<file path="src/rtl/regfile_wb_queue.sv">
// Write-back queue feeding the regFile write port: arbitrates ALU (A) and load (B) results into an
// in-order FIFO and drains one registered write per cycle. Optional lookup port under REGFILE_WB_FWD_EN.
module regfile_wb_queue #(
    parameter int WORD_LEN   = 32,
    parameter int ADDR_LEN   = 5,
    parameter int DEPTH      = 4,
    parameter int STARVE_LIM = 3
) (
    input  logic                         clk,
    input  logic                         rst_n,
    input  logic                         a_valid,
    output logic                         a_ready,
    input  logic [ADDR_LEN-1:0]          a_addr,
    input  logic [WORD_LEN-1:0]          a_data,
    input  logic                         b_valid,
    output logic                         b_ready,
    input  logic [ADDR_LEN-1:0]          b_addr,
    input  logic [WORD_LEN-1:0]          b_data,
    input  logic                         drain_en,
    output logic                         rf_wen,
    output logic [ADDR_LEN-1:0]          rf_addr,
    output logic [WORD_LEN-1:0]          rf_data,
    output logic [$clog2(DEPTH+1)-1:0]   occupancy
`ifdef REGFILE_WB_FWD_EN
    ,
    input  logic [ADDR_LEN-1:0]          fwd_addr,
    output logic                         fwd_hit,
    output logic [WORD_LEN-1:0]          fwd_data
`endif
);

    localparam int PTR_W = $clog2(DEPTH);
    localparam int OCC_W = $clog2(DEPTH + 1);
    localparam int SC_W  = $clog2(STARVE_LIM + 1);

    logic [ADDR_LEN-1:0] mem_addr [DEPTH];
    logic [WORD_LEN-1:0] mem_data [DEPTH];

    logic [PTR_W-1:0]    head;
    logic [PTR_W-1:0]    tail;
    logic [SC_W-1:0]     starve_cnt;

    logic                full;
    logic                starved;
    logic                push_a;
    logic                push_b;
    logic                push;
    logic                pop;
    logic [ADDR_LEN-1:0] push_addr;
    logic [WORD_LEN-1:0] push_data;

    // A normally wins; once B has lost STARVE_LIM times in a row it takes the slot.
    always_comb begin
        full      = (occupancy == OCC_W'(DEPTH));
        starved   = (starve_cnt >= SC_W'(STARVE_LIM));
        a_ready   = !full && !(starved && b_valid);
        b_ready   = !full && (!a_valid || starved);
        push_a    = a_valid && a_ready;
        push_b    = b_valid && b_ready;
        push      = push_a || push_b;
        pop       = drain_en && (occupancy != '0);
        push_addr = push_b ? b_addr : a_addr;
        push_data = push_b ? b_data : a_data;
    end

    // NOTE: storage array is not reset; entries are only ever read when counted by occupancy.
    always_ff @(posedge clk) begin
        if (push) begin
            mem_addr[tail] <= push_addr;
            mem_data[tail] <= push_data;
        end
    end

    // NOTE: all state below uses non-blocking assignments so every register samples pre-edge values.
    always_ff @(posedge clk or negedge rst_n) begin
        if (!rst_n) begin
            head      <= '0;
            tail      <= '0;
            occupancy <= '0;
        end else begin
            if (push) tail <= tail + 1'b1;
            if (pop)  head <= head + 1'b1;
            case ({push, pop})
                2'b10:   occupancy <= occupancy + 1'b1;
                2'b01:   occupancy <= occupancy - 1'b1;
                default: occupancy <= occupancy;
            endcase
        end
    end

    always_ff @(posedge clk or negedge rst_n) begin
        if (!rst_n) begin
            starve_cnt <= '0;
        end else if (b_valid && !b_ready && !full) begin
            if (!starved) starve_cnt <= starve_cnt + 1'b1;
        end else if (!b_valid || push_b) begin
            starve_cnt <= '0;
        end
    end

    // Address/data hold their last value when idle; only rf_wen returns low.
    always_ff @(posedge clk or negedge rst_n) begin
        if (!rst_n) begin
            rf_wen  <= 1'b0;
            rf_addr <= '0;
            rf_data <= '0;
        end else if (pop) begin
            rf_wen  <= 1'b1;
            rf_addr <= mem_addr[head];
            rf_data <= mem_data[head];
        end else begin
            rf_wen  <= 1'b0;
        end
    end

`ifdef REGFILE_WB_FWD_EN
    // Scan oldest to youngest so the last assignment is the youngest pending write.
    always_comb begin
        fwd_hit  = 1'b0;
        fwd_data = '0;
        if (rf_wen && (rf_addr == fwd_addr)) begin
            fwd_hit  = 1'b1;
            fwd_data = rf_data;
        end
        for (int i = 0; i < DEPTH; i++) begin
            if ((OCC_W'(i) < occupancy) && (mem_addr[head + PTR_W'(i)] == fwd_addr)) begin
                fwd_hit  = 1'b1;
                fwd_data = mem_data[head + PTR_W'(i)];
            end
        end
    end
`endif

endmodule

</file>
<file path="config.mk">
export PLATFORM = asap7
export DESIGN_NAME = regfile_wb_queue
export DESIGN_NICKNAME = d
export VERILOG_FILES = /design/src/rtl/regfile_wb_queue.sv
export SDC_FILE = /design/constraint.sdc
export NUM_CORES = 1
export LEC_CHECK = 0
export BUFFER_PORTS_ARGS = -buffer_cell BUFx2_ASAP7_75t_R
export CAP_MARGIN = 20
export CORE_ASPECT_RATIO = 0.75
export CORE_MARGIN = 1
export CORE_UTILIZATION = 59
export CORNER = WC
export CTS_CLUSTER_DIAMETER = 15
export DETAILED_ROUTE_END_ITERATION = 10
export PLACE_DENSITY = 0.82
export RECOVER_POWER = 50
export SYNTH_ARGS = -nofsm -noshare
export SYNTH_HDL_FRONTEND = slang
export SYNTH_SLANG_ARGS = --single-unit
</file>
<file path="constraint.sdc">
# times in ps, capacitances in fF
create_clock -name clk -period 430 [get_ports clk]
set_input_delay 21.5 -clock clk [delete_from_list [all_inputs] [get_ports clk]]
set_output_delay 21.5 -clock clk [all_outputs]
set_load 2 [all_outputs]
</file>
==> results of run 1 <==
[kinds of logic (layout without fill, tap and decap cells)]
logic type / after synthesis / in the layout / share of synthesized area
compound gates: 385 / 385 / 0.290
xor+xnor: 6 / 6 / 0.00705
buf+inv: 232 / 449 / 0.105
flops: 195 / 195 / 0.440
other cells: 1 / 47 / 0.000315
simple gates: 247 / 247 / 0.158
[routing by layer]
metal  vias up  GRT usage  part of all wire
M1        4017          -                 -
M2        5658      0.305              0.35
M3         859      0.249              0.47
M4          91     0.0369              0.16
M5           0     0.0251             0.025
M6           0          0                 0
M7           -          0                 0
[critical path: stages, from the launching register on]
cell and delay, ps:
DFFASRHQNx1 100, AND2x4 43, BUFx3 32, AO21x2 53
NOR2x1 52, BUFx6f 54, AO221x1 47
[power breakdown]
group / internal (uW) / switching (uW)
sequential: 824 / 117
clock: 198 / 168
combinational: 676 / 582
total: 1700 / 867
[flip-flops by register name (all words and copies together) (netlist names)]
register and count:
occupancy 3, head 2, mem_addr 20, rf_addr 5, rf_data 32, mem_data 128
tail 2, starve_cnt 2, rf_wen 1
[area by class of cell]
cell class	instances	area, sq um	share of cell area
multi-input combinational	638	63.2	0.387
clock inverter	12	1.85	0.0113
tie	47	2.06	0.0126
inverter	144	6.42	0.0392
clock buffer	20	4.68	0.0286
timing repair buffer	273	21.5	0.132
sequential	195	61.0	0.373
tap	96	2.80	0.0171
[placed cells by master, fill, tap and decap left out, types with 4 or more instances in the layout]
cell type,n
INVx3,4
BUFx10,18
AND2x2,39
BUFx2,243
AND3x1,16
INVx1,140
NAND2x2,4
OA211x2,45
BUFx6f,13
INVx5,5
BUFx3,12
NAND2x1,153
DFFASRHQNx1,47
TIEHIx1,47
OA21x2,206
DFFHQNx1,148
AO32x1,37
AO221x1,16
OR3x1,24
XNOR2x2,5
AO21x1,76
[final timing paths]
check / slack (ps) / endpoint / depth (start not counted)
worst max-delay path: 8 / rf_data[3] / 6
worst min-delay path: 4 / rf_data[4] / 6
worst max register to register: 8 / rf_data[3] / 6
worst min register to register: 98 / mem_data[3][28] / 2
max in group asynchronous: 280 / rf_data[24] / 6
min in group clk: 6 / mem_data[2][28] / 4
[per-stage QoR]
stage	setup slack [ps]	std cells	setup TNS [ps]	hold WS [ps]	instance area [sq um]
CTS	0.187	1407	0	0.781	162
detailed placement	27.5	1287	0	70.1	149
floorplan	38.5	1112	0	-6.75	141
global route	-2.67	1425	-3.13	-0.251	164
global placement	30.9	1287	0	69.4	149
finish	8.06	1425	0	4.12	164
[timing repair]
| action | CTS | global route |
|---|---|---|
| setup buffers | 5 | 8 |
| gates cloned | 2 | 0 |
| pin swaps | 0 | 10 |
| endpoints found under the setup margin | 2 | 92 |
| hold buffers | 81 | 10 |
| endpoints found under the hold margin | 192 | 28 |
==> results.tsv, run 1 <==
stage	metric	value	unit
detailed_routing	total vias in the final route	10600	
global_routing	vias in the first global route	9559	
global_routing	Overall Global Routing Usage	0.127	
floorplanning	Initial Util	0.606	
critical_path	Reg-to-Reg Start	occupancy[1]	
critical_path	CP Launch Type	flop	
logic_synthesis	most frequent cell after synthesis	OA21x2	
global_routing	global-route wire length before repair	4840	um
power_and_ir_drop	leak pwr	1.74	uW
power_and_ir_drop	Total Power	2570	uW
logic_synthesis	most instantiated cells after synthesis	206 x OA21x2, 155 x NAND2x1, 148 x DFFHQNx1	
flow_run	max cap viols	0	
sta	Hold Fails Final Rpt	0	
sta	Setup Viol. Count Final	0	
sta	worst-margin pin slew	305	ps
critical_path	Setup crit end kind	flop	
finish	Nets	1395	
detailed_routing	DRC viols	0	
logic_synthesis	Area contributors post-synth	DFFHQNx1 31%, OA21x2 15%, DFFASRHQNx1 13%	
logic_synthesis	Yosys warning count	1	
critical_path	crit-path max FO	14	
detailed_routing	routed length on M3	1470	um
global_routing	grt total ovfl	0	
floorplanning	Die Ht	15.3	um
logic_synthesis	Top FF cell, synth	DFFHQNx1	
clocking	Clk pin slew, worst setup/hold paths	29	ps
place	Placer Congestion	0.569	
detailed_routing	Initial DRC Count	208	
critical_path	CP arrival	516	ps
logic_synthesis	Mapped Area	139	sq um
detailed_routing	Routed Antenna Nets	0	
critical_path	CP required	524	ps
clocking	clock tree buffer depth	2	
finish	filler cell count	1146	
finish	Final Util	0.715	
floorplanning	Die X-Extent	19.7	um
power_and_ir_drop	Max VDD drop	5.27	mV
clocking	CTS tree	done	
clocking	total CTS buffers	17	
sta	Period minus WS final	422	ps
sta	fmax	2.37	GHz
place	post-DP HPWL	1950	um
detailed_routing	total routed wirelength	3130	um
clocking	H-tree Lvls	4	
detailed_routing	1st-pass router iterations	4	
clocking	root buf cell	BUFx4	
clocking	worst-skew pair later-pin latency	128	ps
logic_synthesis	ys async rst share	0.241	
floorplanning	die area	301	sq um
global_routing	largest net degree at the start of global routing	57	
detailed_routing	WL M4	487	um
finish	Layout area overhead	18.0	%
clocking	clk sinks	195	
floorplanning	Row Count	48	
finish	layout cell share with drive strength beyond 1	0.465	
logic_synthesis	cell type with the largest total area after synthesis	DFFHQNx1	
sta	worst slew margin relative to its limit	0.0461	
detailed_routing	DRT M2 WL	1090	um
worst_hold_path	Worst Hold Class	input port to async pin	
logic_synthesis	post-synth top area share	0.311	
status	status	complete, no violations	
floorplanning	I/O Pins	122	
sta	Max Transition Viols Final	0	
logic_synthesis	register area share after synthesis	0.440	
place	PortBufs	121	
sta	Fin Clk Skew	9.75	ps
logic_synthesis	Netlist cell types	29	
logic_synthesis	Mapped Avg Cell Area	0.130	sq um
detailed_routing	drt via density	7.46	
critical_path	WS Path Type	flop to flop	
sta	Final Cycle Share	0.981	
finish	diode count	0	
power_and_ir_drop	PwrDens	15700	nW/um^2
sta	RSZ-0062 raised after global routing	true	
logic_synthesis	Synth Instances	1066	
logic_synthesis	#FFs+latches synth	195	
critical_path	Worst setup startpoint	occupancy[1]	
floorplanning	CORE AREA	229	sq um
detailed_routing	WL/cell	2.20	um
Note: power is estimated with default switching activity, not from simulation.
==> run 2: changes to the inputs <==
--- a/config.mk
+++ b/config.mk
@@ -7,11 +7,10 @@
 export LEC_CHECK = 0
 export BUFFER_PORTS_ARGS = -buffer_cell BUFx2_ASAP7_75t_R
 export CAP_MARGIN = 20
-export CORE_ASPECT_RATIO = 0.75
 export CORE_MARGIN = 1
 export CORE_UTILIZATION = 59
 export CORNER = WC
-export CTS_CLUSTER_DIAMETER = 15
+export CTS_CLUSTER_DIAMETER = 10
 export DETAILED_ROUTE_END_ITERATION = 10
 export PLACE_DENSITY = 0.82
 export RECOVER_POWER = 50
==> results.tsv, run 2 (synthesized netlist as in run 1, its figures left out) <==
stage	metric	value	unit	change
critical_path	CP Launch Type	flop		
global_routing	Overall Global Routing Usage	0.122		-0.00488
power_and_ir_drop	sequential group share of total power	0.367		about the same
critical_path	worst reg-to-reg setup slack	11	ps	+3 ps
critical_path	CP arrival	513	ps	-3 ps
sta	worst-margin pin slew	306	ps	+0.865 ps
floorplanning	Die X-Extent	17.3	um	-12%
finish	Largest Register	mem_data		
detailed_routing	Initial DRC Count	215		+3.4%
finish	filler cell count	1155		+0.79%
power_and_ir_drop	Total Power	2570	uW	about the same
sta	Final Cycle Share	0.974		-0.00748
sta	Period minus WS final	419	ps	-3.22 ps
finish	commonest non-fill, non-tap cells in the layout	218 x BUFx2, 206 x OA21x2, 154 x NAND2x1, 148 x DFFHQNx1, 140 x INVx1		
global_routing	global-route wire length before repair	4750	um	-2.0%
finish	number of flip-flops in the largest register	128		unchanged
power_and_ir_drop	Sw Share	0.332		-0.00626
finish	Nets	1371		-1.7%
sta	Fin Clk Skew	9.81	ps	+0.0639 ps
clocking	Clk pin slew, worst setup/hold paths	27	ps	-2 ps
sta	fmax	2.39	GHz	+0.77%
floorplanning	die area	300	sq um	-0.21%
power_and_ir_drop	PwrDens	15900	nW/um^2	+0.99%
detailed_routing	total routed wirelength	3030	um	-3.2%
place	Placer Congestion	0.560		-1.6%
clocking	clk sinks	195		unchanged
clocking	total CTS buffers	17		unchanged
floorplanning	Die Ht	17.3	um	+13%
floorplanning	CORE AREA	231	sq um	+0.97%
global_routing	largest net degree at the start of global routing	55		-3.5%
status	status	complete, no violations		
detailed_routing	drt via density	7.38		-1.0%
detailed_routing	Routed Antenna Nets	0		unchanged
sta	Hold Fails Final Rpt	0		unchanged
global_routing	grt M2 use	0.281		-0.0244
finish	Regs by FF count	mem_data: 128 flops, rf_data: 32 flops, mem_addr: 20 flops		
sta	Setup Viol. Count Final	0		unchanged
finish	layout cell share with drive strength beyond 1	0.454		-0.0106
critical_path	crit-path max FO	15		+1
global_routing	grt total ovfl	0		unchanged
clocking	root buf cell	BUFx4		
global_routing	vias in the first global route	9547		-0.13%
critical_path	Setup crit end kind	flop		
floorplanning	Row Count	56		+17%
global_routing	M4 Usage GRT	0.0274		-0.00954
power_and_ir_drop	Comb pwr share	0.488		-0.003
finish	diode count	0		unchanged
detailed_routing	DRC viols	0		unchanged
power_and_ir_drop	Clock power frac	0.145		+0.003
power_and_ir_drop	Internal	1710	uW	+0.95%
sta	Max Transition Viols Final	0		unchanged
global_routing	M3 GRT Util	0.258		+0.00839
finish	most common cell after layout, fill and taps aside	BUFx2		
sta	worst slew margin relative to its limit	0.0434		-0.00270
place	post-DP HPWL	1950	um	+0.40%
global_routing	Most Crowded Layer GR	M2		
place	PortBufs	121		unchanged
critical_path	WS Path Type	flop to flop		
power_and_ir_drop	NetSw	851	uW	-1.9%
detailed_routing	WL/cell	2.14	um	-2.7%
floorplanning	Initial Util	0.600		-0.00581
sta	WHS	3.32	ps	-0.805 ps
finish	Layout area overhead	16.8	%	
worst_hold_path	Worst Hold Class	input port to flop		
floorplanning	I/O Pins	122		unchanged
detailed_routing	1st-pass router iterations	5		+1
flow_run	max cap viols	0		unchanged
power_and_ir_drop	Max VDD drop	6.58	mV	+25%
power_and_ir_drop	leak pwr	1.72	uW	-1.4%
clocking	CTS tree	done		
clocking	H-tree Lvls	4		unchanged
critical_path	CP required	524	ps	about the same
detailed_routing	total vias in the final route	10500		-1.6%
clocking	worst-skew pair later-pin latency	127	ps	about the same
clocking	clock tree buffer depth	2		unchanged
## run 2: per-layer routing
layer	vias to the layer above	wire, um
M4	96	369
M2	5603	1050
M1	3969	-
M3	792	1540
M5	0	76
M7	-	0
M6	0	0
## run 2: metrics by stage
step                instances  worst slack, ps  utilization  cell area (sq um)  TNS [ps]
finish                   1417             11.3        0.701                162         0
global route             1417           -0.297        0.701                162    -0.297
CTS                      1415             1.45        0.700                162         0
detailed placement       1308             15.5        0.648                150         0
global placement         1308             17.2        0.648                150         0
floorplan                1112             38.5            -                141         0
## run 2: path summary, 6_finish.rpt
path	cells after the start	end	start
min	4	mem_data[3][30]	a_data[30]
max reg2reg	6	rf_data[23]	occupancy[2]
max in group asynchronous	6	tail[0]	rst_n
min in group asynchronous	6	rf_data[4]	rst_n
max	6	rf_data[23]	occupancy[2]
min reg2reg	2	mem_data[3][10]	mem_data[3][10]
## run 2: final cells by class
class	instances	area, sq um	share of cell area
Multi-Input combinational cell	638	63.2	0.390
Sequential cell	195	61.0	0.377
Timing Repair Buffer	249	19.8	0.122
Inverter	144	6.43	0.0397
Clock buffer	26	5.51	0.0340
Tap cell	112	3.27	0.0202
Tie cell	47	2.06	0.0127
Clock inverter	6	0.773	0.00477
## run 2: repair_timing
item | in CTS | in global routing
hold buffers | 71 | 2
endpoints found under the hold margin | 191 | 2
endpoints found under the setup margin | 2 | 10
setup buffers | 4 | 0
## run 2: critical path, stage by stage (launching register included)
cell and delay (ps):
DFFASRHQNx1 116, BUFx2 51, AO21x2 51, INVx3 41, BUFx6f 49, AND3x1 40, AO221x1 31
## run 2: power by group through the flow
stage | registers (uW) | clock network, uW | logic [uW]
final | 942 | 372 | 1250
after detailed placement | 956 | 0 | 1230
after CTS | 942 | 371 | 1250
after global placement | 954 | 0 | 1210
after global routing | 953 | 382 | 1310
after floorplan | 946 | 0 | 1080
==> run 3: changes to the inputs <==
--- a/config.mk
+++ b/config.mk
@@ -6,7 +6,7 @@
 export NUM_CORES = 1
 export LEC_CHECK = 0
 export BUFFER_PORTS_ARGS = -buffer_cell BUFx2_ASAP7_75t_R
-export CAP_MARGIN = 20
+export CORE_ASPECT_RATIO = 1.4
 export CORE_MARGIN = 1
 export CORE_UTILIZATION = 59
 export CORNER = WC
==> results.tsv, run 3 (synthesized netlist as in run 1, its figures left out) <==
stage	metric	value	unit	change
status	status	complete, no violations		
detailed_routing	DRT M2 WL	1000	um	-4.1%
clocking	clk sinks	195		unchanged
sta	RSZ-0062 raised after global routing	false		
critical_path	Worst setup startpoint	occupancy[1]		
finish	layout cell share with drive strength beyond 1	0.465		+0.0106
detailed_routing	drt via density	7.24		-2.0%
detailed_routing	WL M4	356	um	-3.5%
critical_path	WS Path Type	flop to flop		
sta	Hold Fails Final Rpt	0		unchanged
floorplanning	Row Count	66		+18%
clocking	root buf cell	BUFx4		
detailed_routing	Routed Antenna Nets	0		unchanged
sta	Setup Total Neg Slack	0	ps	unchanged
floorplanning	I/O Pins	122		unchanged
sta	Final Cycle Share	0.983		+0.00908
finish	diode count	0		unchanged
finish	number of flip-flops in the largest register	128		unchanged
place	Placed Instance Area	150	sq um	about the same
power_and_ir_drop	leak pwr	1.73	uW	+0.56%
finish	filler cell count	1155		unchanged
floorplanning	CORE AREA	230	sq um	-0.47%
sta	fmax	2.37	GHz	-0.92%
detailed_routing	DRC viols	0		unchanged
floorplanning	Die Ht	20.1	um	+16%
finish	Layout area overhead	18.3	%	
place	PortBufs	121		unchanged
sta	worst-margin pin slew	238	ps	-68.4 ps
worst_hold_path	Worst Hold Class	input port to flop		
critical_path	CP required	552	ps	+28 ps
finish	commonest non-fill, non-tap cells in the layout	248 x BUFx2, 206 x OA21x2, 153 x NAND2x1, 148 x DFFHQNx1, 140 x INVx1		
place	dpl ws	24.8	ps	+9.34 ps
detailed_routing	1st-pass router iterations	4		-1
detailed_routing	Initial DRC Count	273		+27%
worst_hold_path	min-delay src	b_data[26]		
finish	Nets	1396		+1.8%
detailed_routing	total routed wirelength	3070	um	+1.4%
sta	Period minus WS final	423	ps	+3.91 ps
clocking	total CTS buffers	17		unchanged
place	Placer Congestion	0.553		-1.2%
clocking	worst-skew pair later-pin latency	129	ps	+2 ps
finish	Largest Register	mem_data		
critical_path	Setup crit end kind	flop		
clocking	Clk pin slew, worst setup/hold paths	30	ps	+3 ps
global_routing	vias in the first global route	9798		+2.6%
global_routing	grt total ovfl	0		unchanged
finish	Regs by FF count	mem_data: 128 flops, rf_data: 32 flops, mem_addr: 20 flops		
sta	Worst Setup Slack, final	7.37	ps	-3.91 ps
critical_path	crit path max-delay cell type	DFFASRHQNx1		
detailed_routing	total vias in the final route	10600		+1.1%
finish	final design area excluding fillers	164	sq um	+1.3%
sta	worst slew margin relative to its limit	0.257		+0.214
global_routing	Overall Global Routing Usage	0.125		+0.00302
global_routing	global-route wire length before repair	4850	um	+2.1%
sta	Max Transition Viols Final	0		unchanged
global_routing	largest net degree at the start of global routing	58		+5.5%
critical_path	CP cell instances	AND2x4 > BUFx3 > AO221x2 > BUFx6f > AO32x1 > BUFx2 > OA21x2		
floorplanning	die area	301	sq um	+0.28%
flow_run	max cap viols	0		unchanged
power_and_ir_drop	PwrDens	15600	nW/um^2	-1.5%
critical_path	Reg-to-Reg Start	occupancy[1]		
detailed_routing	routed length on M3	1620	um	+5.3%
clocking	CTS tree	done		
critical_path	crit-path max FO	22		+7
critical_path	crit-path max cell delay	102	ps	-14 ps
clocking	H-tree Lvls	4		unchanged
power_and_ir_drop	Max VDD drop	5.17	mV	-21%
detailed_routing	WL/cell	2.10	um	-1.6%
sta	WHS	3.50	ps	+0.183 ps
floorplanning	Initial Util	0.603		+0.00282
place	post-DP HPWL	1950	um	about the same
finish	most common cell after layout, fill and taps aside	BUFx2		
sta	Fin Clk Skew	9.56	ps	-0.257 ps
sta	Setup Viol. Count Final	0		unchanged
floorplanning	Die X-Extent	15.0	um	-14%
clocking	clock tree buffer depth	2		unchanged
critical_path	CP Launch Type	flop		
critical_path	CP arrival	544	ps	+32 ps
[run 3: changes by cell type in the layout (fill, tap and decap cells not counted), moves of 2 or more]
| cell | before | now |
|---|---|---|
| BUFx2 | 218 | 248 |
| BUFx4f | 3 | 1 |
| BUFx6f | 17 | 12 |
| INVx5 | 4 | 2 |
[run 3: final timing paths]
path,to,slack (ps),depth (start not counted)
max,mem_data[1][30],7,7
min,mem_data[3][26],3,4
max reg2reg,mem_data[1][30],7,7
min reg2reg,mem_addr[3][3],98,2
max in group asynchronous,rf_data[24],280,7
min in group asynchronous,rf_data[0],16,6
[run 3: routing by layer]
metal  share of wire  global-route usage  vias up
M5             0.030              0.0337        0
M6                 0                   0        0
M3              0.53               0.275      747
M7                 0                   0        -
M1                 -                   -     4018
M2              0.33               0.263     5711
M4              0.12              0.0320       96
[run 3: layout make-up]
class                           count  area, sq um  share of cell area
Sequential cell                   195         61.0               0.372
Multi-Input combinational cell    638         63.2               0.386
Timing Repair Buffer              274         21.3               0.130
Inverter                          144         6.42              0.0391
Tap cell                          132         3.85              0.0235
Clock buffer                       24         5.15              0.0314
Clock inverter                      7         1.08             0.00658
Tie cell                           47         2.06              0.0125
[run 3: repair_timing]
action,CTS,global route
pin swaps,0,2
resized for setup,6,0
setup buffers,6,3
cloned,2,0
hold endpoints to repair,168,28
setup endpoints to repair,2,1
hold buffers,85,10
[run 3: where the power goes]
part           switching (uW)  internal, uW
Combinational             582           677
Clock                     155           205
Sequential                117           825
[run 3: worst max-delay path: cells and delay by family (launching register included)]
family / cells / cell delay, ps
buf+inv: 3 / 107
flops: 1 / 102
simple gates: 1 / 44
compound gates: 3 / 160
[run 3: per-stage QoR]
stage	utilization	cells	power, uW
2_1_floorplan	-	1112	2030
3_3_place_gp	0.652	1324	2170
3_5_place_dp	0.652	1324	2190
4_1_cts	0.709	1448	2560
5_1_grt	0.713	1461	2640
6_report	0.713	1461	2560
